The PDK used here is IHP SG13G2 with a modified .lib file: the timing, capacitance and power values were changed, while the .lef, .gds and wire RC files are unchanged. All results below are for the modified .lib, and differ from what the original PDK gives.

===== config.mk =====
export PLATFORM = ihp-sg13g2
export DESIGN_NAME = hslp_dot_acc_flat
export DESIGN_NICKNAME = d
export VERILOG_FILES = /design/src/rtl/hslp_pkg.sv /design/src/rtl/hslp_dot_acc_if.sv /design/src/rtl/hslp_sat_add.sv /design/src/rtl/hslp_dot_acc.sv /design/src/flat_wrapper.sv
export SDC_FILE = /design/constraint.sdc
export NUM_CORES = 1
export LEC_CHECK = 0
export ABC_CLOCK_PERIOD_IN_PS = 3300
export BUFFER_PORTS_ARGS = -buffer_cell sg13g2_buf_4
export CAP_MARGIN = 30
export CORE_AREA = 24 24 130 133
export DETAILED_ROUTE_END_ITERATION = 6
export DIE_AREA = 0 0 154 157
export LIB_FILES = /design/modified/sg13g2_stdcell_typ_1p20V_25C.lib
export PLACE_DENSITY = 0.64
export SLEW_MARGIN = 20
export SYNTH_ARGS = -nofsm -noshare
export SYNTH_HDL_FRONTEND = slang
export SYNTH_SLANG_ARGS = --single-unit
export TNS_END_PERCENT = 100

===== constraint.sdc =====
create_clock -name clk -period 3.3 [get_ports clk]
set_clock_uncertainty 0.1 [all_clocks]
set_input_delay 0.825 -clock clk [delete_from_list [all_inputs] [get_ports clk]]
set_output_delay 0.825 -clock clk [all_outputs]
set_load 0.03 [all_outputs]

===== src/rtl/hslp_pkg.sv =====
// Shared definitions for the hslp approximate-multiply datapath: product width,
// default accumulator/counter widths and the dot-accumulator state encoding.
package hslp_pkg;

  localparam int PROD_W    = 16;
  localparam int DEF_ACC_W = 24;
  localparam int DEF_CNT_W = 8;

  typedef enum logic [1:0] {
    ST_IDLE = 2'd0,
    ST_ACC  = 2'd1,
    ST_HOLD = 2'd2
  } state_e;

endpackage


===== src/rtl/hslp_dot_acc_if.sv =====
// Product-stream input and packet-result output of the dot accumulator.
// The slave modport is the accumulator side; the master modport is its environment.
interface hslp_dot_acc_if
  import hslp_pkg::*;
#(
  parameter int ACC_W = DEF_ACC_W,
  parameter int CNT_W = DEF_CNT_W
);

  logic              p_valid;
  logic              p_ready;
  logic [PROD_W-1:0] prod;
  logic              p_last;
  logic              o_valid;
  logic              o_ready;
  logic [ACC_W-1:0]  sum;
  logic [CNT_W-1:0]  terms;
  logic              sat;

  modport slave (
    input  p_valid, prod, p_last, o_ready,
    output p_ready, o_valid, sum, terms, sat
  );

  modport master (
    output p_valid, prod, p_last, o_ready,
    input  p_ready, o_valid, sum, terms, sat
  );

endinterface


===== src/rtl/hslp_sat_add.sv =====
// Combinational saturating unsigned adder: ACC_W accumulator plus a zero-extended
// product; an all-ones accumulator stays clamped.
module hslp_sat_add
  import hslp_pkg::*;
#(
  parameter int ACC_W = DEF_ACC_W
) (
  input  logic [ACC_W-1:0]  acc_i,
  input  logic [PROD_W-1:0] add_i,
  output logic [ACC_W-1:0]  res_o,
  output logic              ovf_o
);

  logic [ACC_W:0] wide_s;

  // Widened sum; the extra bit is the carry-out that triggers the clamp.
  always_comb begin
    wide_s = {1'b0, acc_i} + (ACC_W+1)'(add_i);
    ovf_o  = wide_s[ACC_W];
    if (wide_s[ACC_W]) begin
      res_o = {ACC_W{1'b1}};
    end else begin
      res_o = wide_s[ACC_W-1:0];
    end
  end

endmodule


===== src/rtl/hslp_dot_acc.sv =====
// Streaming dot-product accumulator: sums one p_last-delimited packet of products
// into a saturating accumulator and presents the result on a valid/ready port.
module hslp_dot_acc
  import hslp_pkg::*;
#(
  parameter int ACC_W = DEF_ACC_W,
  parameter int CNT_W = DEF_CNT_W
) (
  input  logic           clk,
  input  logic           rst_n,
  input  logic           clear,
  hslp_dot_acc_if.slave  bus
);

  state_e           state_q, state_d;
  logic [ACC_W-1:0] acc_q, acc_d;
  logic [CNT_W-1:0] cnt_q, cnt_d;
  logic             sat_q, sat_d;
  logic             rdy_q, o_valid_q;

  logic [ACC_W-1:0] add_res_s;
  logic             add_ovf_s;
  logic             beat_s;
  logic             done_s;

  hslp_sat_add #(.ACC_W(ACC_W)) u_sat_add (
    .acc_i (acc_q),
    .add_i (bus.prod),
    .res_o (add_res_s),
    .ovf_o (add_ovf_s)
  );

  assign beat_s = bus.p_valid && rdy_q;
  assign done_s = o_valid_q && bus.o_ready;

  // Next-state and datapath update; clear overrides any beat or result handshake.
  always_comb begin
    state_d = state_q;
    acc_d   = acc_q;
    cnt_d   = cnt_q;
    sat_d   = sat_q;
    if (clear) begin
      state_d = ST_IDLE;
      acc_d   = {ACC_W{1'b0}};
      cnt_d   = {CNT_W{1'b0}};
      sat_d   = 1'b0;
    end else begin
      case (state_q)
        ST_IDLE, ST_ACC: begin
          if (beat_s) begin
            if (state_q == ST_IDLE) begin
              acc_d = ACC_W'(bus.prod);
              cnt_d = CNT_W'(1);
              sat_d = 1'b0;
            end else begin
              acc_d = add_res_s;
              cnt_d = (cnt_q == {CNT_W{1'b1}}) ? cnt_q : cnt_q + CNT_W'(1);
              sat_d = sat_q | add_ovf_s;
            end
            state_d = bus.p_last ? ST_HOLD : ST_ACC;
          end else begin
            state_d = state_q;
          end
        end
        ST_HOLD: begin
          if (done_s) begin
            state_d = ST_IDLE;
          end else begin
            state_d = ST_HOLD;
          end
        end
        default: state_d = ST_IDLE;
      endcase
    end
  end

  // State, datapath and handshake registers; p_ready stays low while in reset.
  always_ff @(posedge clk or negedge rst_n) begin
    if (!rst_n) begin
      state_q   <= ST_IDLE;
      acc_q     <= {ACC_W{1'b0}};
      cnt_q     <= {CNT_W{1'b0}};
      sat_q     <= 1'b0;
      rdy_q     <= 1'b0;
      o_valid_q <= 1'b0;
    end else begin
      state_q   <= state_d;
      acc_q     <= acc_d;
      cnt_q     <= cnt_d;
      sat_q     <= sat_d;
      rdy_q     <= (state_d != ST_HOLD);
      o_valid_q <= (state_d == ST_HOLD);
    end
  end

  assign bus.p_ready = rdy_q;
  assign bus.o_valid = o_valid_q;
  assign bus.sum     = acc_q;
  assign bus.terms   = cnt_q;
  assign bus.sat     = sat_q;

endmodule


===== src/flat_wrapper.sv =====
// flat-port wrapper written by rule: the top's interface ports become plain ports
module hslp_dot_acc_flat import hslp_pkg::*;
#(
  parameter int ACC_W = DEF_ACC_W,
  parameter int CNT_W = DEF_CNT_W
)
  (clk, rst_n, clear, bus_p_valid, bus_prod, bus_p_last, bus_o_ready, bus_p_ready, bus_o_valid, bus_sum, bus_terms, bus_sat);
  hslp_dot_acc_if #(.ACC_W(ACC_W), .CNT_W(CNT_W)) bus_i ();
  input  logic clk;
  input  logic rst_n;
  input  logic clear;
  input wire logic [$bits(bus_i.p_valid)-1:0] bus_p_valid;
  input wire logic [$bits(bus_i.prod)-1:0] bus_prod;
  input wire logic [$bits(bus_i.p_last)-1:0] bus_p_last;
  input wire logic [$bits(bus_i.o_ready)-1:0] bus_o_ready;
  output wire logic [$bits(bus_i.p_ready)-1:0] bus_p_ready;
  output wire logic [$bits(bus_i.o_valid)-1:0] bus_o_valid;
  output wire logic [$bits(bus_i.sum)-1:0] bus_sum;
  output wire logic [$bits(bus_i.terms)-1:0] bus_terms;
  output wire logic [$bits(bus_i.sat)-1:0] bus_sat;
  assign bus_i.p_valid = bus_p_valid;
  assign bus_i.prod = bus_prod;
  assign bus_i.p_last = bus_p_last;
  assign bus_i.o_ready = bus_o_ready;
  assign bus_p_ready = bus_i.p_ready;
  assign bus_o_valid = bus_i.o_valid;
  assign bus_sum = bus_i.sum;
  assign bus_terms = bus_i.terms;
  assign bus_sat = bus_i.sat;
  hslp_dot_acc #(.ACC_W(ACC_W), .CNT_W(CNT_W)) u_core (.clk(clk), .rst_n(rst_n), .clear(clear), .bus(bus_i));
endmodule

===== ihp-sg13g2_excerpts/config.mk =====
# Excerpt of ihp-sg13g2/config.mk
# The design's config.mk overrides what is set with ?=.
export DONT_USE_CELLS += \
sg13g2_lgcp_1 \
sg13g2_sighold \
sg13g2_slgcp_1 \
sg13g2_dfrbp_2
export MIN_ROUTING_LAYER    ?= Metal2
export MAX_ROUTING_LAYER    ?= Metal5

===== ihp-sg13g2_excerpts/tech.lef =====
# Excerpt of ihp-sg13g2/lef/sg13g2_tech.lef
LAYER Metal2
  TYPE ROUTING ;
  DIRECTION VERTICAL ;
  PITCH 0.48 ;
  WIDTH 0.20 ;
END Metal2
LAYER Metal3
  TYPE ROUTING ;
  DIRECTION HORIZONTAL ;
  PITCH 0.42 ;
  WIDTH 0.20 ;
END Metal3
LAYER Metal4
  TYPE ROUTING ;
  DIRECTION VERTICAL ;
  PITCH 0.48 ;
  WIDTH 0.20 ;
END Metal4
LAYER Metal5
  TYPE ROUTING ;
  DIRECTION HORIZONTAL ;
  PITCH 0.42 ;
  WIDTH 0.20 ;
END Metal5
# Excerpt of ihp-sg13g2/lef/sg13g2_stdcell.lef
SITE CoreSite
  CLASS CORE ;
  SIZE 0.48 BY 3.78 ;
END CoreSite

===== ihp-sg13g2_excerpts/setRC.tcl =====
# Excerpt of ihp-sg13g2/setRC.tcl
# kohm/um and pF/um, for estimates until the routed wires are extracted.
set_layer_rc -layer Metal2 -resistance 2.53519E-03 -capacitance 1.69121E-04
set_layer_rc -layer Metal3 -resistance 1.54329E-03 -capacitance 1.82832E-04
set_layer_rc -layer Metal4 -resistance 6.31424E-04 -capacitance 1.66454E-04
set_layer_rc -layer Metal5 -resistance 6.84051E-04 -capacitance 8.57431E-05
set_wire_rc -signal -resistance 2.07259E-03 -capacitance 1.73072E-04
set_wire_rc -clock -resistance 2.48603E-03 -capacitance 1.44812E-04

===== ihp-sg13g2_excerpts/modified/cells.lib =====
/* modified .lib: these are not the original PDK's values */
/* An excerpt, not the whole library; the values are the modified ones that the flow read. It holds,
   for a selection of cell families, the type with the most total area after synthesis of run 1. It
   also covers part of the worst setup path after synthesis of run 1. Some of that path's arcs have
   their delay table, with only the index points near the path's slews and loads. Where several
   tables fit an arc's edges, the slowest sets its delay; tables that set no delay on this path are
   left out. Further tables are examples, with their first few index points only. Everything else is
   left out. */
/* /design/modified/sg13g2_stdcell_typ_1p20V_25C.lib (modified) */
library (sg13g2_stdcell_typ_1p20V_25C) {
  delay_model : table_lookup;
  capacitive_load_unit (1,pf);
  leakage_power_unit : "1pW";
  time_unit : "1ns";
  voltage_unit : "1V";
  input_threshold_pct_fall : 50;
  input_threshold_pct_rise : 50;
  nom_voltage : 1.2;
  output_threshold_pct_fall : 50;
  output_threshold_pct_rise : 50;
  slew_lower_threshold_pct_fall : 20;
  slew_lower_threshold_pct_rise : 20;
  slew_upper_threshold_pct_fall : 80;
  slew_upper_threshold_pct_rise : 80;
  power_lut_template (POWER_7x7ds1) {
    variable_1 : input_transition_time;
    variable_2 : total_output_net_capacitance;
  }
  lu_table_template (TIMING_DELAY_7x7ds1) {
    variable_1 : input_net_transition;
    variable_2 : total_output_net_capacitance;
  }
  power_lut_template (passive_POWER_7x1ds1) {
    variable_1 : input_transition_time;
  }
  cell (sg13g2_a21oi_1) {
    area : 9.072;
    cell_leakage_power : 108.753;
    pin (Y) {
      direction : "output";
      function : "!((A1*A2)+B1)";
      internal_power () {
        related_pin : "B1";
        rise_power (POWER_7x7ds1) {
          index_1 ("0.0186, 0.0966");
          index_2 ("0.001, 0.0234");
          values ( \
            "0.00125672, 0.00150747", \
            "0.00122341, 0.00136801" \
          );
        }
      }
    }
    pin (A1) {
      direction : "input";
      capacitance : 0.00316462;
    }
    pin (A2) {
      direction : "input";
      capacitance : 0.00320196;
    }
    pin (B1) {
      direction : "input";
      capacitance : 0.0030222;
    }
  }
  cell (sg13g2_a22oi_1) {
    area : 10.8486;
    pin (Y) {
      direction : "output";
      function : "!((A1*A2)+(B1*B2))";
      timing () {
        related_pin : "B1";
        timing_sense : negative_unate;
        timing_type : combinational;
        when : "(A1 * !A2)";
        cell_fall (TIMING_DELAY_7x7ds1) {
          index_1 ("0.0966, 0.174");
          index_2 ("0.001, 0.0234");
          values ( \
            "0.0735335, 0.191846", \
            "0.091247, 0.227532" \
          );
        }
      }
    }
    pin (A1) {
      direction : "input";
      capacitance : 0.00325879;
    }
    pin (A2) {
      direction : "input";
      capacitance : 0.00325047;
    }
    pin (B1) {
      direction : "input";
      capacitance : 0.00318976;
    }
    pin (B2) {
      direction : "input";
      capacitance : 0.00316616;
    }
  }
  cell (sg13g2_and2_1) {
    area : 9.072;
    cell_leakage_power : 262.835;
    pin (X) {
      direction : "output";
      function : "(A*B)";
      timing () {
        related_pin : "A";
        timing_sense : positive_unate;
        timing_type : combinational;
        cell_rise (TIMING_DELAY_7x7ds1) {
          index_1 ("0.0186, 0.0966, 0.174");
          index_2 ("0.001, 0.0234");
          values ( \
            "0.0556899, 0.113469", \
            "0.0827292, 0.141326", \
            "0.100473, 0.159764" \
          );
        }
      }
    }
    pin (A) {
      direction : "input";
      capacitance : 0.0030765;
    }
    pin (B) {
      direction : "input";
      capacitance : 0.00306871;
    }
  }
  cell (sg13g2_buf_1) {
    area : 7.2576;
    cell_leakage_power : 130.174;
    pin (X) {
      direction : "output";
      function : "A";
    }
    pin (A) {
      direction : "input";
      capacitance : 0.0026029;
    }
  }
  cell (sg13g2_buf_4) {
    area : 14.5152;
    pin (X) {
      direction : "output";
      function : "A";
      timing () {
        related_pin : "A";
        timing_sense : positive_unate;
        timing_type : combinational;
        cell_fall (TIMING_DELAY_7x7ds1) {
          index_1 ("0.0186, 0.0966");
          index_2 ("0.001, 0.0936, 0.156");
          values ( \
            "0.0824269, 0.167173, 0.213918", \
            "0.131796, 0.217873, 0.264825" \
          );
        }
      }
    }
    pin (A) {
      direction : "input";
      capacitance : 0.00425747;
    }
  }
  cell (sg13g2_dfrbpq_1) {
    area : 48.9888;
    cell_leakage_power : 918.929;
    pin (Q) {
      direction : "output";
      function : "IQ";
      timing () {
        related_pin : "CLK";
        timing_sense : non_unate;
        timing_type : rising_edge;
        cell_rise (TIMING_DELAY_7x7ds1) {
          index_1 ("0.0186, 0.0966");
          index_2 ("0.001, 0.0234, 0.039");
          values ( \
            "0.175069, 0.248143, 0.296657", \
            "0.217149, 0.290866, 0.33951" \
          );
        }
      }
    }
    pin (CLK) {
      direction : "input";
      capacitance : 0.00315744;
      internal_power () {
        rise_power (passive_POWER_7x1ds1) {
          index_1 ("0.0186, 0.0966, 0.174");
          values ( \
            "0.00740136, 0.00714254, 0.00716022" \
          );
        }
      }
    }
    pin (D) {
      direction : "input";
      capacitance : 0.00161837;
    }
    pin (RESET_B) {
      direction : "input";
      capacitance : 0.00579879;
    }
    ff (IQ,IQN) {
      clear : "RESET_B'";
      clocked_on : "CLK";
      next_state : "D";
    }
  }
  cell (sg13g2_inv_1) {
    area : 5.4432;
    cell_leakage_power : 79.384;
    pin (Y) {
      direction : "output";
      function : "!(A)";
      timing () {
        related_pin : "A";
        timing_sense : negative_unate;
        timing_type : combinational;
        cell_rise (TIMING_DELAY_7x7ds1) {
          index_1 ("0.0186, 0.0966, 0.174");
          index_2 ("0.001, 0.0234");
          values ( \
            "0.0226212, 0.0933866", \
            "0.0438167, 0.140117", \
            "0.0544052, 0.177133" \
          );
        }
      }
    }
    pin (A) {
      direction : "input";
      capacitance : 0.00309685;
    }
  }
  cell (sg13g2_mux2_1) {
    area : 18.144;
    cell_leakage_power : 391.679;
    pin (X) {
      direction : "output";
      function : "(!S*A0)+(S*A1)";
      timing () {
        related_pin : "A0";
        timing_sense : positive_unate;
        timing_type : combinational;
        cell_rise (TIMING_DELAY_7x7ds1) {
          index_1 ("0.0186, 0.0966, 0.174");
          index_2 ("0.001, 0.0234");
          values ( \
            "0.099536, 0.188509", \
            "0.144279, 0.233672", \
            "0.174726, 0.265244" \
          );
        }
      }
    }
    pin (A0) {
      direction : "input";
      capacitance : 0.0030308;
    }
    pin (A1) {
      direction : "input";
      capacitance : 0.00314422;
    }
    pin (S) {
      direction : "input";
      capacitance : 0.00550484;
    }
  }
  cell (sg13g2_nand2_1) {
    area : 7.2576;
    cell_leakage_power : 157.616;
    pin (Y) {
      direction : "output";
      function : "!(A*B)";
    }
    pin (A) {
      direction : "input";
      capacitance : 0.00285707;
    }
    pin (B) {
      direction : "input";
      capacitance : 0.00294834;
    }
  }
  cell (sg13g2_nand3_1) {
    area : 9.072;
    pin (Y) {
      direction : "output";
      function : "!(A*B*C)";
      timing () {
        related_pin : "C";
        timing_sense : negative_unate;
        timing_type : combinational;
        cell_fall (TIMING_DELAY_7x7ds1) {
          index_1 ("0.174, 0.3294, 0.6408");
          index_2 ("0.001, 0.0234");
          values ( \
            "0.099889, 0.250183", \
            "0.123249, 0.295429", \
            "0.153729, 0.37037" \
          );
        }
      }
    }
    pin (A) {
      direction : "input";
      capacitance : 0.00285097;
    }
    pin (B) {
      direction : "input";
      capacitance : 0.0029794;
    }
    pin (C) {
      direction : "input";
      capacitance : 0.00294938;
    }
  }
  cell (sg13g2_nor2_1) {
    area : 7.2576;
    cell_leakage_power : 145.945;
    pin (Y) {
      direction : "output";
      function : "!(A+B)";
    }
    pin (A) {
      direction : "input";
      capacitance : 0.003588;
    }
    pin (B) {
      direction : "input";
      capacitance : 0.00344449;
    }
  }
  cell (sg13g2_nor4_2) {
    area : 21.7728;
    pin (Y) {
      direction : "output";
      function : "!(A+B+C+D)";
      timing () {
        related_pin : "B";
        timing_sense : negative_unate;
        timing_type : combinational;
        cell_rise (TIMING_DELAY_7x7ds1) {
          index_1 ("0.0186, 0.0966");
          index_2 ("0.001, 0.0468");
          values ( \
            "0.147899, 0.529881", \
            "0.183163, 0.566992" \
          );
        }
      }
    }
    pin (A) {
      direction : "input";
      capacitance : 0.00679548;
    }
    pin (B) {
      direction : "input";
      capacitance : 0.00674625;
    }
    pin (C) {
      direction : "input";
      capacitance : 0.00669303;
    }
    pin (D) {
      direction : "input";
      capacitance : 0.00653008;
    }
  }
  cell (sg13g2_o21ai_1) {
    area : 9.072;
    cell_leakage_power : 117.775;
    pin (Y) {
      direction : "output";
      function : "!((A1+A2)*B1)";
      timing () {
        related_pin : "A2";
        timing_sense : negative_unate;
        timing_type : combinational;
        cell_rise (TIMING_DELAY_7x7ds1) {
          index_1 ("0.0186, 0.0966, 0.174");
          index_2 ("0.001, 0.0234, 0.039");
          values ( \
            "0.0473719, 0.175255, 0.262226", \
            "0.0711969, 0.204114, 0.29137", \
            "0.087919, 0.232304, 0.319915" \
          );
        }
      }
      internal_power () {
        related_pin : "B1";
        rise_power (POWER_7x7ds1) {
          index_1 ("0.0186, 0.0966, 0.174");
          index_2 ("0.001, 0.0234, 0.039");
          values ( \
            "0.00113925, 0.00148473, 0.0014796", \
            "0.00103608, 0.00132595, 0.00135217", \
            "0.00113583, 0.00122864, 0.00132037" \
          );
        }
      }
    }
    pin (A1) {
      direction : "input";
      capacitance : 0.00421444;
    }
    pin (A2) {
      direction : "input";
      capacitance : 0.00417575;
    }
    pin (B1) {
      direction : "input";
      capacitance : 0.00401204;
    }
  }
  cell (sg13g2_or2_1) {
    area : 9.072;
    cell_leakage_power : 134.427;
    pin (X) {
      direction : "output";
      function : "(A+B)";
      timing () {
        related_pin : "A";
        timing_sense : positive_unate;
        timing_type : combinational;
        cell_rise (TIMING_DELAY_7x7ds1) {
          index_1 ("0.0186, 0.0966");
          index_2 ("0.001, 0.0234");
          values ( \
            "0.0417114, 0.0905323", \
            "0.0692125, 0.118421" \
          );
        }
      }
    }
    pin (A) {
      direction : "input";
      capacitance : 0.00244406;
    }
    pin (B) {
      direction : "input";
      capacitance : 0.00227415;
    }
  }
  cell (sg13g2_xnor2_1) {
    area : 14.5152;
    cell_leakage_power : 231.773;
    pin (Y) {
      direction : "output";
      function : "!(A^B)";
      timing () {
        related_pin : "A";
        timing_sense : positive_unate;
        timing_type : combinational;
        when : "B";
        cell_fall (TIMING_DELAY_7x7ds1) {
          index_1 ("0.0186, 0.0966, 0.174");
          index_2 ("0.001, 0.0234");
          values ( \
            "0.0847197, 0.19986", \
            "0.127013, 0.242396", \
            "0.154907, 0.270858" \
          );
        }
      }
    }
    pin (A) {
      direction : "input";
      capacitance : 0.00584666;
    }
    pin (B) {
      direction : "input";
      capacitance : 0.00529184;
    }
  }
}

(results with the modified .lib)
; Cells and area after synthesis of run 1, for the excerpt's cell types
[synth_cells_by_type]
columns = cell_type, n, area_um2
row1 = dfrbpq_1, 36, 1763.6
row2 = o21ai_1, 55, 499.0
row3 = a21oi_1, 48, 435.5
row4 = nor2_1, 35, 254.0
row5 = nand2_1, 34, 246.8
row6 = nand3_1, 21, 190.5
row7 = xnor2_1, 13, 188.7
row8 = inv_1, 31, 168.7
row9 = a22oi_1, 9, 97.6
row10 = buf_1, 9, 65.3
row11 = and2_1, 6, 54.4
row12 = nor4_2, 2, 43.5
row13 = mux2_1, 2, 36.3
row14 = or2_1, 4, 36.3
row15 = buf_4, 1, 14.5
row16 = other types (18), 66, 805.6
row17 = all cells, 372, 4900.4

; Cell delays on the worst setup path before layout of run 1
; OpenSTA, ideal clock, no wires.
[synth_path_start]
kind = input to register
port_arrival_ns = 0.8250
[synth_path_arcs]
columns = cell_type, arc, edge_in_out, input_slew_ns, fanout, load_pF, arc_delay_ns
row1 = xnor2_1, A->Y, fall->fall, 0.0000, 3, 0.0125, 0.1338
row2 = nor4_2, C->Y, fall->rise, 0.1251, 4, 0.0119, 0.2608
row3 = nand4_1, A->Y, rise->fall, 0.2335, 1, 0.0039, 0.1399
row4 = o21ai_1, A2->Y, fall->rise, 0.1138, 3, 0.0101, 0.1299
row5 = a22oi_1, B1->Y, rise->fall, 0.1169, 1, 0.0041, 0.0951
row6 = buf_4, A->X, fall->fall, 0.0791, 8, 0.0358, 0.1530
row7 = nor4_2, B->Y, fall->rise, 0.0571, 4, 0.0124, 0.2605
row8 = nand3_1, C->Y, rise->fall, 0.2393, 1, 0.0032, 0.1250
row9 = a21oi_1, A2->Y, fall->rise, 0.0736, 1, 0.0036, 0.1020
row10 = nor2_1, A->Y, rise->fall, 0.0688, 1, 0.0016, 0.0610
[synth_capture]
arrival_ns = 2.2860
t_required_ns = 3.0613
slack_ns = 0.7753

(results with the modified .lib)
==> impl_metrics.json, run 1 <==
{
  "layout.cells.non_filler": 449,
  "cts_root_buffer": "buf_4",
  "rsz0062_at_grt": "false",
  "maxCapViolations": 0,
  "drt-total-wl_mm": 11.02,
  "syn_area_per_cell_um2": 13.17,
  "hold_viol_final": 0,
  "period_needed_ns": 2.716,
  "synthCells": 372,
  "hp-class": "reg -> reg",
  "post-cts-setup-buffers": 0,
  "setup_violations": 0,
  "synth_top_cells_by_count": "o21ai_1, a21oi_1, dfrbpq_1",
  "io_buffers": 56,
  "overflow": 0,
  "multi_input_area_um2": 2838,
  "power.density_nw_per_um2": 157.0,
  "drt_pre_antenna_iters": 4,
  "final-seq-area_um2": 1764,
  "initial_core_util_pct": 43.85,
  "peakVddDrop_mv": 2.223,
  "antenna_found_initial": 0,
  "nWellTaps": 0,
  "htreeDepth": 3,
  "drive_gt1_share_pct": 16.48,
  "dp.final_hpwl_mm": 8.773,
  "via_count": 2822,
  "worst_setup_path_end_kind": "flop",
  "via_per_inst": 6.285,
  "core-area_um2": 11180,
  "status": "completed",
  "grt_use_total_pct": 6.346,
  "chipHeight_um": 157,
  "first_global_vias": 2851,
  "path_clk_slew_ns": 0.06,
  "grt_pass1_wl_mm": 17.71,
  "drt-initial-drc-count": 152,
  "synth-seq-area-share_pct": 35.99,
  "worstPathRequired_ns": 3.38,
  "fillers": 679,
  "dp_cells": 436,
  "numCtsBuffers": 9,
  "area_growth_pct": 20.33,
  "syn-num-nets": 394,
  "ys_seq_elements": 36,
  "synth_area_um2": 4901,
  "critPathLaunchType": "input pin",
  "antennaDiodeCount": 0,
  "clock_latency_ns": 0.32,
  "drc": 0,
  "cts_buffer_depth": 2,
  "antenna_left": 0,
  "synth.top_cell.area_share_pct": 35.99,
  "row_count": 28,
  "place.gp.congestion": 0.5033,
  "synth.most_common_cell": "o21ai_1",
  "ys_warn_count": 1,
  "avgRoutedWirePerCell_um": 24.54,
  "fin_nets": 469,
  "ys_top_cells_by_area": "dfrbpq_1, o21ai_1, a21oi_1",
  "dieArea_um2": 24180,
  "p_leak_nw": 409.4,
  "post-route-cell-area_um2": 5897,
  "arrival_ns": 2.79,
  "numClockSinks": 36,
  "setup_tns_ns": 0,
  "place_area_um2": 5744,
  "die_w_um": 154,
  "synthFlopType": "dfrbpq_1",
  "timing.slew.headroom_pct": 79.50,
  "path_class": "in -> reg",
  "cts_tree": "done",
  "fanout_violations": 0,
  "worstMarginPinSlew_ns": 0.5139,
  "cts_resized": 0,
  "io_pins": 57,
  "timing.final.crit_share_pct": 82.29,
  "fmax_mhz": 368.2,
  "grt_max_degree": 9,
  "yosysTopAreaCell": "dfrbpq_1",
  "cts-hold-fix-buffers": 0,
  "drv_slew": 0,
  "cp_max_fo": 8,
  "synth_cell_types": 33
}
routing by layer:
layer   track usage, %  wire (um)  vias to the layer above  part of all wire, %
Metal4               0        172                        0                  1.6
Metal3           10.10       5025                       46                   46
Metal1               -          -                     1493                    -
Metal2           16.01       5820                     1283                   53
Metal5               0          0                        -                    0
stage by stage:
step	total power, mW	worst slack, ns	util (%)	hold slack [ns]
global placement	0.7200	0.4000	51.40	0.2425
detailed placement	0.7235	0.2956	51.40	0.2498
finish	0.9256	0.5843	52.76	0.2611
floorplan	0.6188	0.7753	-	0.2532
CTS	0.9306	0.6139	52.76	0.2692
global route	0.9846	0.3653	52.76	0.2941
worst max-delay path, stage by stage:
cell and delay (ns):
buf_4 0.09, xnor2_1 0.17, nor4_2 0.30, nand4_1 0.15, o21ai_1 0.18, a22oi_1 0.35, nor3_2 0.36, nor2_1 0.15
a21o_1 0.15, o21ai_1 0.07
flip-flops by register name, summed over array words and instances (netlist names):
signal and flops:
u_core.bus.o_valid 1, u_core.bus.p_ready 1, u_core.bus.sat 1, u_core.bus.sum 24
u_core.bus.terms 8, u_core.state_q 1
final cells by class:
cell class,count,share of cell area (%)
sequential,36,29.91
clock buffer,9,2.215
multi-input combinational,291,48.12
timing repair buffer,78,16.52
clock inverter,4,0.3692
inverter,31,2.862
layout by cell type (no fill, tap or decap), types with 6 or more instances in the layout:
cell	n
xnor2_1	13
xor2_1	7
and2_1	6
nand2_1	34
nand4_1	8
nor3_1	9
a221oi_1	7
nor2_1	35
buf_1	21
buf_4	65
a21o_1	7
dfrbpq_1	36
inv_1	35
o21ai_1	55
a22oi_1	9
nand2b_1	6
nand3_1	21
a21oi_1	48
where the power goes:
part           total [mW]  internal [mW]  switching [mW]
clock network       0.207         0.0891           0.118
registers           0.451          0.419          0.0323
logic               0.267         0.0858           0.181
total               0.926          0.594           0.332
final timing paths:
path	startpoint	cells after the start	slack [ns]	end
min in group asynchronous	rst_n	1	0.68	u_core.bus.sum[3]$_DFFE_PN0P_
worst max-delay path	bus_prod[11]	10	0.58	u_core.bus.sum[14]$_DFFE_PN0P_
worst min-delay path	u_core.bus.terms[5]$_DFFE_PN0P_	2	0.26	u_core.bus.terms[5]$_DFFE_PN0P_
worst min register to register	u_core.bus.terms[5]$_DFFE_PN0P_	2	0.26	u_core.bus.terms[5]$_DFFE_PN0P_
worst max register to register	u_core.bus.sum[10]$_DFFE_PN0P_	10	0.78	u_core.bus.sum[14]$_DFFE_PN0P_
max in group asynchronous	rst_n	2	1.95	u_core.bus.sum[17]$_DFFE_PN0P_
kinds of logic after synthesis:
kind of cell	synth area share (%)
buffers and inverters	6.109
AOI/OAI and AO/OA	24.95
DFF	35.99
muxes	1.148
and+or+nand+nor	25.88
xor gates and xnor gates	5.924
(Power assumes the default switching activity.)
==> inputs of run 2 (changes only) <==
--- a/config.mk
+++ b/config.mk
@@ -5,14 +5,15 @@
 export SDC_FILE = /design/constraint.sdc
 export NUM_CORES = 1
 export LEC_CHECK = 0
-export ABC_CLOCK_PERIOD_IN_PS = 3300
+export ABC_AREA = 1
+export ABC_CLOCK_PERIOD_IN_PS = 2350
 export BUFFER_PORTS_ARGS = -buffer_cell sg13g2_buf_4
 export CAP_MARGIN = 30
-export CORE_AREA = 24 24 130 133
+export CORE_AREA = 24 24 126 129
 export DETAILED_ROUTE_END_ITERATION = 6
-export DIE_AREA = 0 0 154 157
+export DIE_AREA = 0 0 150 153
 export LIB_FILES = /design/modified/sg13g2_stdcell_typ_1p20V_25C.lib
-export PLACE_DENSITY = 0.64
+export PLACE_DENSITY = 0.67
 export SLEW_MARGIN = 20
 export SYNTH_ARGS = -nofsm -noshare
 export SYNTH_HDL_FRONTEND = slang
==> constraint.sdc (replaced) <==
create_clock -name clk -period 2.35 [get_ports clk]
set_clock_uncertainty 0.1 [all_clocks]
set_input_delay 0.5875 -clock clk [delete_from_list [all_inputs] [get_ports clk]]
set_output_delay 0.5875 -clock clk [all_outputs]
set_load 0.03 [all_outputs]
(results with the modified .lib)
==> run 2 against run 1 <==
  * Routed wire length shrank 11%
  * Hold slack got worse by 0.0068 ns
  * First-iteration DRC count is 2.0% higher
  * Area after synthesis fell by 6.8%
  * Global-route usage decreased by 0.16 points
  * Synthesized cell count rose by 3.5%
  * Critical path depth rose by 13
  * Count of clock-buffer cells in the layout unchanged
  * Cell count is 8.9% higher
  * Register-to-register slack got worse by 0.54 ns
  * Total power increased by 43%
==> impl_metrics.json, run 2 <==
{
  "status": "completed",
  "cts_tree": "done",
  "timing.slew.headroom_pct": 84.13,
  "grt_pass1_wl_mm": 16.24,
  "avgRoutedWirePerCell_um": 20.13,
  "drv_slew": 0,
  "row_count": 27,
  "period_needed_ns": 2.129,
  "cp_max_fo": 8,
  "synth.top_cell.area_share_pct": 38.63,
  "yosysTopAreaCell": "dfrbpq_1",
  "overflow": 0,
  "worst_setup_path_end_kind": "flop",
  "area_growth_pct": 27.07,
  "io_buffers": 56,
  "hold_viol_final": 0,
  "cts_root_buffer": "buf_4",
  "crit_path_frequent_cell": "nand2_2",
  "numClockSinks": 36,
  "htreeDepth": 3,
  "initial_core_util_pct": 43.96,
  "fanout_violations": 0,
  "maxCapViolations": 0,
  "drc": 0,
  "clock_latency_ns": 0.33,
  "core-area_um2": 10390,
  "antenna_left": 0,
  "hp-class": "reg -> reg",
  "path_clk_slew_ns": 0.06,
  "antennaDiodeCount": 0,
  "fin_util_pct": 55.85,
  "synth_top_cells_by_count": "nand2_1, inv_1, dfrbpq_1",
  "die_w_um": 150,
  "totalPowerFinal_mw": 1.326,
  "drive_gt1_share_pct": 16.77,
  "synth_cell_types": 20,
  "holdWs_ns": 0.2542,
  "dp.final_hpwl_mm": 8.092,
  "fmax_mhz": 469.7,
  "io_pins": 57,
  "ys_warn_count": 1,
  "nWellTaps": 0,
  "grt_max_degree": 9,
  "drt_pre_antenna_iters": 5,
  "worstMarginPinSlew_ns": 0.3979,
  "synth.most_common_cell": "nand2_1",
  "largest_reg_flops": 24,
  "critPathLaunchType": "input pin",
  "chipHeight_um": 153,
  "layout_commonest_cell": "nand2_1",
  "dp_cells": 476,
  "path_class": "in -> reg",
  "drt-metal2-wl_mm": 5.142,
  "synth_area_um2": 4565,
  "critPathSlowestCell": "xor2_1",
  "drt-total-wl_mm": 9.843,
  "numCtsBuffers": 9,
  "syn-num-nets": 407,
  "via_count": 2635,
  "max_stage_delay_ns": 0.18,
  "peakVddDrop_mv": 2.404,
  "cts_resized": 0,
  "grt_use_total_pct": 6.187,
  "drt-initial-drc-count": 155,
  "syn_area_per_cell_um2": 11.86,
  "top_layer": "Metal4",
  "path_cells": "buf_4 > xor2_1 > nand2_2 > nand2_2 > nand2_2 > nand2_2 > nand2_2 > nand2_2 > nand3_1 > nand2_1 > nand3_1 > nand2b_2 > nand2_2 > nand2_2 > nand2_2 > nand2_2 > nand2_2 > nand2_2 > nand4_1 > nand2_2 > buf_8 > o21ai_1 > nand2_1",
  "fillers": 635,
  "p_leak_nw": 372.6,
  "setup_violations": 0,
  "synth-seq-area-share_pct": 38.63,
  "cts-hold-fix-buffers": 0,
  "rsz0062_at_grt": "false",
  "synthCells": 385,
  "fin_nets": 509,
  "route.metal4.wl_um": 239,
  "ys_top_cells_by_area": "dfrbpq_1, nand2_1, inv_1",
  "critPathTopFamily": "simple AND/OR/NAND/NOR gates",
  "dieArea_um2": 22950,
  "path_buf_inv": 2,
  "worstPathRequired_ns": 2.45,
  "ys_seq_elements": 36,
  "power.density_nw_per_um2": 228.6,
  "place.gp.congestion": 0.4999,
  "layout.cells.non_filler": 489,
  "r2r_setup_slack_ns": 0.24,
  "final_cell_mix": "nand2_1, inv_1, buf_4",
  "first_global_vias": 2632,
  "arrival_ns": 2.23,
  "cts_buffer_depth": 2,
  "timing.final.crit_share_pct": 90.60,
  "synthFlopType": "dfrbpq_1",
  "wl_metal3_mm": 4.460,
  "post-cts-setup-buffers": 0,
  "antenna_found_initial": 0,
  "via_per_inst": 5.389
}
==> run 2: cell type report <==
class                           count  area [um^2]  share of cell area [%]
Clock buffer                        9        130.6                   2.252
Clock inverter                      4        21.77                  0.3754
Inverter                           74        402.8                   6.944
Multi-Input combinational cell    269         2339                   40.32
Sequential cell                    36         1764                   30.40
Timing Repair Buffer               97         1143                   19.71
==> run 2: path summary, 6_finish.rpt <==
check                                         startpoint                              to  cells after the start
min reg2reg                u_core.bus.sum[6]$_DFFE_PN0P_   u_core.bus.sum[6]$_DFFE_PN0P_                      2
min                        u_core.bus.sum[6]$_DFFE_PN0P_   u_core.bus.sum[6]$_DFFE_PN0P_                      2
min in group asynchronous                          rst_n   u_core.bus.sum[0]$_DFFE_PN0P_                      1
max                                          bus_prod[2]  u_core.bus.sum[15]$_DFFE_PN0P_                     23
max reg2reg                u_core.bus.sum[0]$_DFFE_PN0P_  u_core.bus.sum[15]$_DFFE_PN0P_                     23
max in group asynchronous                          rst_n  u_core.bus.sum[17]$_DFFE_PN0P_                      2
==> run 2: report_power, final <==
| part | switching [mW] | internal (mW) |
|---|---|---|
| combinational | 0.265 | 0.144 |
| sequential | 0.0373 | 0.594 |
| clock | 0.161 | 0.125 |
| total | 0.463 | 0.862 |
==> run 2: cells by family after synthesis <==
group / Yosys count / share of synthesized area, %
simple gates: 184 / 32.63
buf+inv: 80 / 10.14
compound gates: 73 / 14.78
flops: 36 / 38.63
xor+xnor: 12 / 3.816
==> run 2: metrics by stage <==
| stage | cell area [um^2] | setup TNS [ns] | setup slack, ns |
|---|---|---|---|
| finish | 5801 | 0 | 0.2210 |
| global route | 5801 | 0 | 0.003241 |
| CTS | 5801 | 0 | 0.2092 |
| detailed placement | 5648 | -2.496 | -0.1282 |
| floorplan | 4565 | 0 | 0.02251 |
| global placement | 5648 | -1.173 | -0.08266 |
==> run 2: tightest hold or removal path, delay by kind of cell, from the launching register on <==
family | cells | cell delay (ns)
and+or+nand+nor | 2 | 0.10
DFF | 1 | 0.23
==> run 2: per-layer routing <==
layer / track usage [%] / vias up
Metal1: - / 1430
Metal2: 14.65 / 1151
Metal3: 10.48 / 54
Metal4: 0 / 0
Metal5: 0 / -
==> inputs of run 3 (changes only) <==
--- a/config.mk
+++ b/config.mk
@@ -13,7 +13,7 @@
 export DETAILED_ROUTE_END_ITERATION = 6
 export DIE_AREA = 0 0 150 153
 export LIB_FILES = /design/modified/sg13g2_stdcell_typ_1p20V_25C.lib
-export PLACE_DENSITY = 0.67
+export PLACE_DENSITY = 0.72
 export SLEW_MARGIN = 20
 export SYNTH_ARGS = -nofsm -noshare
 export SYNTH_HDL_FRONTEND = slang
(results with the modified .lib)
==> run 3 against run 2 <==
  * Routed wire length fell by 1.9%
  * Hold slack got worse by 0.0066 ns
  * Via count fell by 2.4%
  * Sequential share of layout area fell by 0.11 points
  * Critical endpoint is now u_core.bus.sum[8]$_DFFE_PN0P_
  * Largest cell class unchanged
  * Clock power barely moved
  * Cell area rose by 0.66%
  * Global-route usage fell by 0.16 points
  * Highest routed layer is now Metal5
  * Sequential cell count did not move
==> impl_metrics.json, run 3 (synthesis results as in run 2) <==
{
  "fmax_mhz": 455.5,
  "timing.final.crit_share_pct": 93.41,
  "io_buffers": 56,
  "numCtsBuffers": 9,
  "area_growth_pct": 27.90,
  "layout_commonest_cell": "nand2_1",
  "drt-initial-drc-count": 165,
  "place_area_um2": 5612,
  "drive_gt1_share_pct": 18.16,
  "power.density_nw_per_um2": 227.7,
  "post-route-cell-area_um2": 5839,
  "drt_pre_antenna_iters": 4,
  "antenna_left": 0,
  "grt_use_total_pct": 6.030,
  "core-area_um2": 10390,
  "antenna_found_initial": 0,
  "p_leak_nw": 372.6,
  "maxCapViolations": 0,
  "grt_max_degree": 9,
  "cts_root_buffer": "buf_4",
  "rsz0062_at_grt": "false",
  "fin_nets": 510,
  "place.gp.congestion": 0.4960,
  "clock_latency_ns": 0.33,
  "cts_buffer_depth": 2,
  "numClockSinks": 36,
  "avgRoutedWirePerCell_um": 19.71,
  "largest_reg_flops": 24,
  "fin_util_pct": 56.22,
  "status": "completed",
  "arrival_ns": 2.29,
  "drt-total-wl_mm": 9.660,
  "period_needed_ns": 2.195,
  "critPathLaunchType": "input pin",
  "worstMarginPinSlew_ns": 0.4017,
  "fanout_violations": 0,
  "via_count": 2572,
  "hold_viol_final": 0,
  "io_pins": 57,
  "via_per_inst": 5.249,
  "cp_max_fo": 4,
  "final_cell_mix": "nand2_1, inv_1, buf_4",
  "path_clk_slew_ns": 0.05,
  "drv_slew": 0,
  "htreeDepth": 3,
  "peakVddDrop_mv": 2.225,
  "fillers": 620,
  "chipHeight_um": 153,
  "dieArea_um2": 22950,
  "grt_pass1_wl_mm": 15.67,
  "die_w_um": 150,
  "initial_core_util_pct": 43.96,
  "worstPathRequired_ns": 2.44,
  "first_global_vias": 2683,
  "drc": 0,
  "row_count": 27,
  "nWellTaps": 0,
  "timing.slew.headroom_pct": 83.98,
  "setup_violations": 0,
  "path_class": "in -> reg",
  "dp.final_hpwl_mm": 7.885,
  "cts_tree": "done",
  "hp-class": "reg -> reg",
  "antennaDiodeCount": 0,
  "overflow": 0,
  "worst_setup_path_end_kind": "flop"
}
run 3: cell count changes in the layout (fill, tap and decap cells not counted):
cell	change
buf_2	+1
nor2_2	+1
nor2_1	-1
buf_8	+1
buf_1	-1
dfrbpq_2	+3
nand2_1	-1
nand2_2	+1
dfrbpq_1	-3
run 3: what timing repair did:
item	in CTS	in global routing
hold buffers	0	0
hold endpoints to repair	0	0
endpoints found under the setup margin	0	14
setup buffers	0	4
gates resized for setup	0	9
run 3: metrics by stage:
step	power, mW	cells	hold slack, ns	setup slack [ns]	setup TNS [ns]
floorplan	0.8748	385	0.2630	0.02251	0
global placement	1.031	473	0.2325	-0.07805	-1.101
detailed placement	1.038	473	0.2348	-0.1446	-2.612
CTS	1.331	486	0.2542	0.1965	0
global route	1.427	490	0.2834	0.0005214	0
finish	1.329	490	0.2477	0.1548	0
run 3: final timing paths:
kind / endpoint / from / cells past startpoint / slack [ns]
max: u_core.bus.sum[8]$_DFFE_PN0P_ / bus_prod[2] / 23 / 0.15
min: u_core.bus.sum[6]$_DFFE_PN0P_ / u_core.bus.sum[6]$_DFFE_PN0P_ / 2 / 0.25
max reg2reg: u_core.bus.sum[8]$_DFFE_PN0P_ / u_core.bus.sum[2]$_DFFE_PN0P_ / 22 / 0.23
min reg2reg: u_core.bus.sum[6]$_DFFE_PN0P_ / u_core.bus.sum[6]$_DFFE_PN0P_ / 2 / 0.25
max in group asynchronous: u_core.bus.sum[6]$_DFFE_PN0P_ / rst_n / 2 / 1.28
min in group asynchronous: u_core.bus.terms[5]$_DFFE_PN0P_ / rst_n / 1 / 0.41
run 3: worst max-delay path: stages:
cell      delay, ns
buf_4          0.09
xor2_1         0.17
nand2_2        0.08
nand2_2        0.04
nand2_2        0.05
nand2_2        0.05
nand2_2        0.05
nand2_2        0.04
nand3_1        0.10
nand2_2        0.05
nand3_1        0.09
nand2b_2       0.05
nand2_2        0.05
nand2_2        0.04
nand2_2        0.04
nand2_2        0.04
nand2_2        0.04
nand2_2        0.05
nand4_1        0.17
nand2_2        0.16
buf_2          0.16
o21ai_1        0.05
nand2_1        0.04
run 3: final cells by class:
type	instances	area [um^2]	share of cell area [%]
clock buffers	9	130.6	2.237
clock inverters	4	21.77	0.3729
repair buffers	98	1168	20.01
flip-flops and latches	36	1769	30.30
inverters	74	402.8	6.899
multi-input cells	269	2346	40.18
run 3: per-layer routing:
metal   vias to the layer above  global-route usage (%)  routed length, um
Metal3                       73                   10.07               4270
Metal1                     1430                       -                  -
Metal4                        2                  0.1371                333
Metal2                     1067                   14.32               5030
Metal5                        -                       0                 26
run 3: power by group:
part / switching, mW / internal, mW
combinational: 0.263 / 0.146
clock: 0.163 / 0.125
sequential: 0.0368 / 0.595
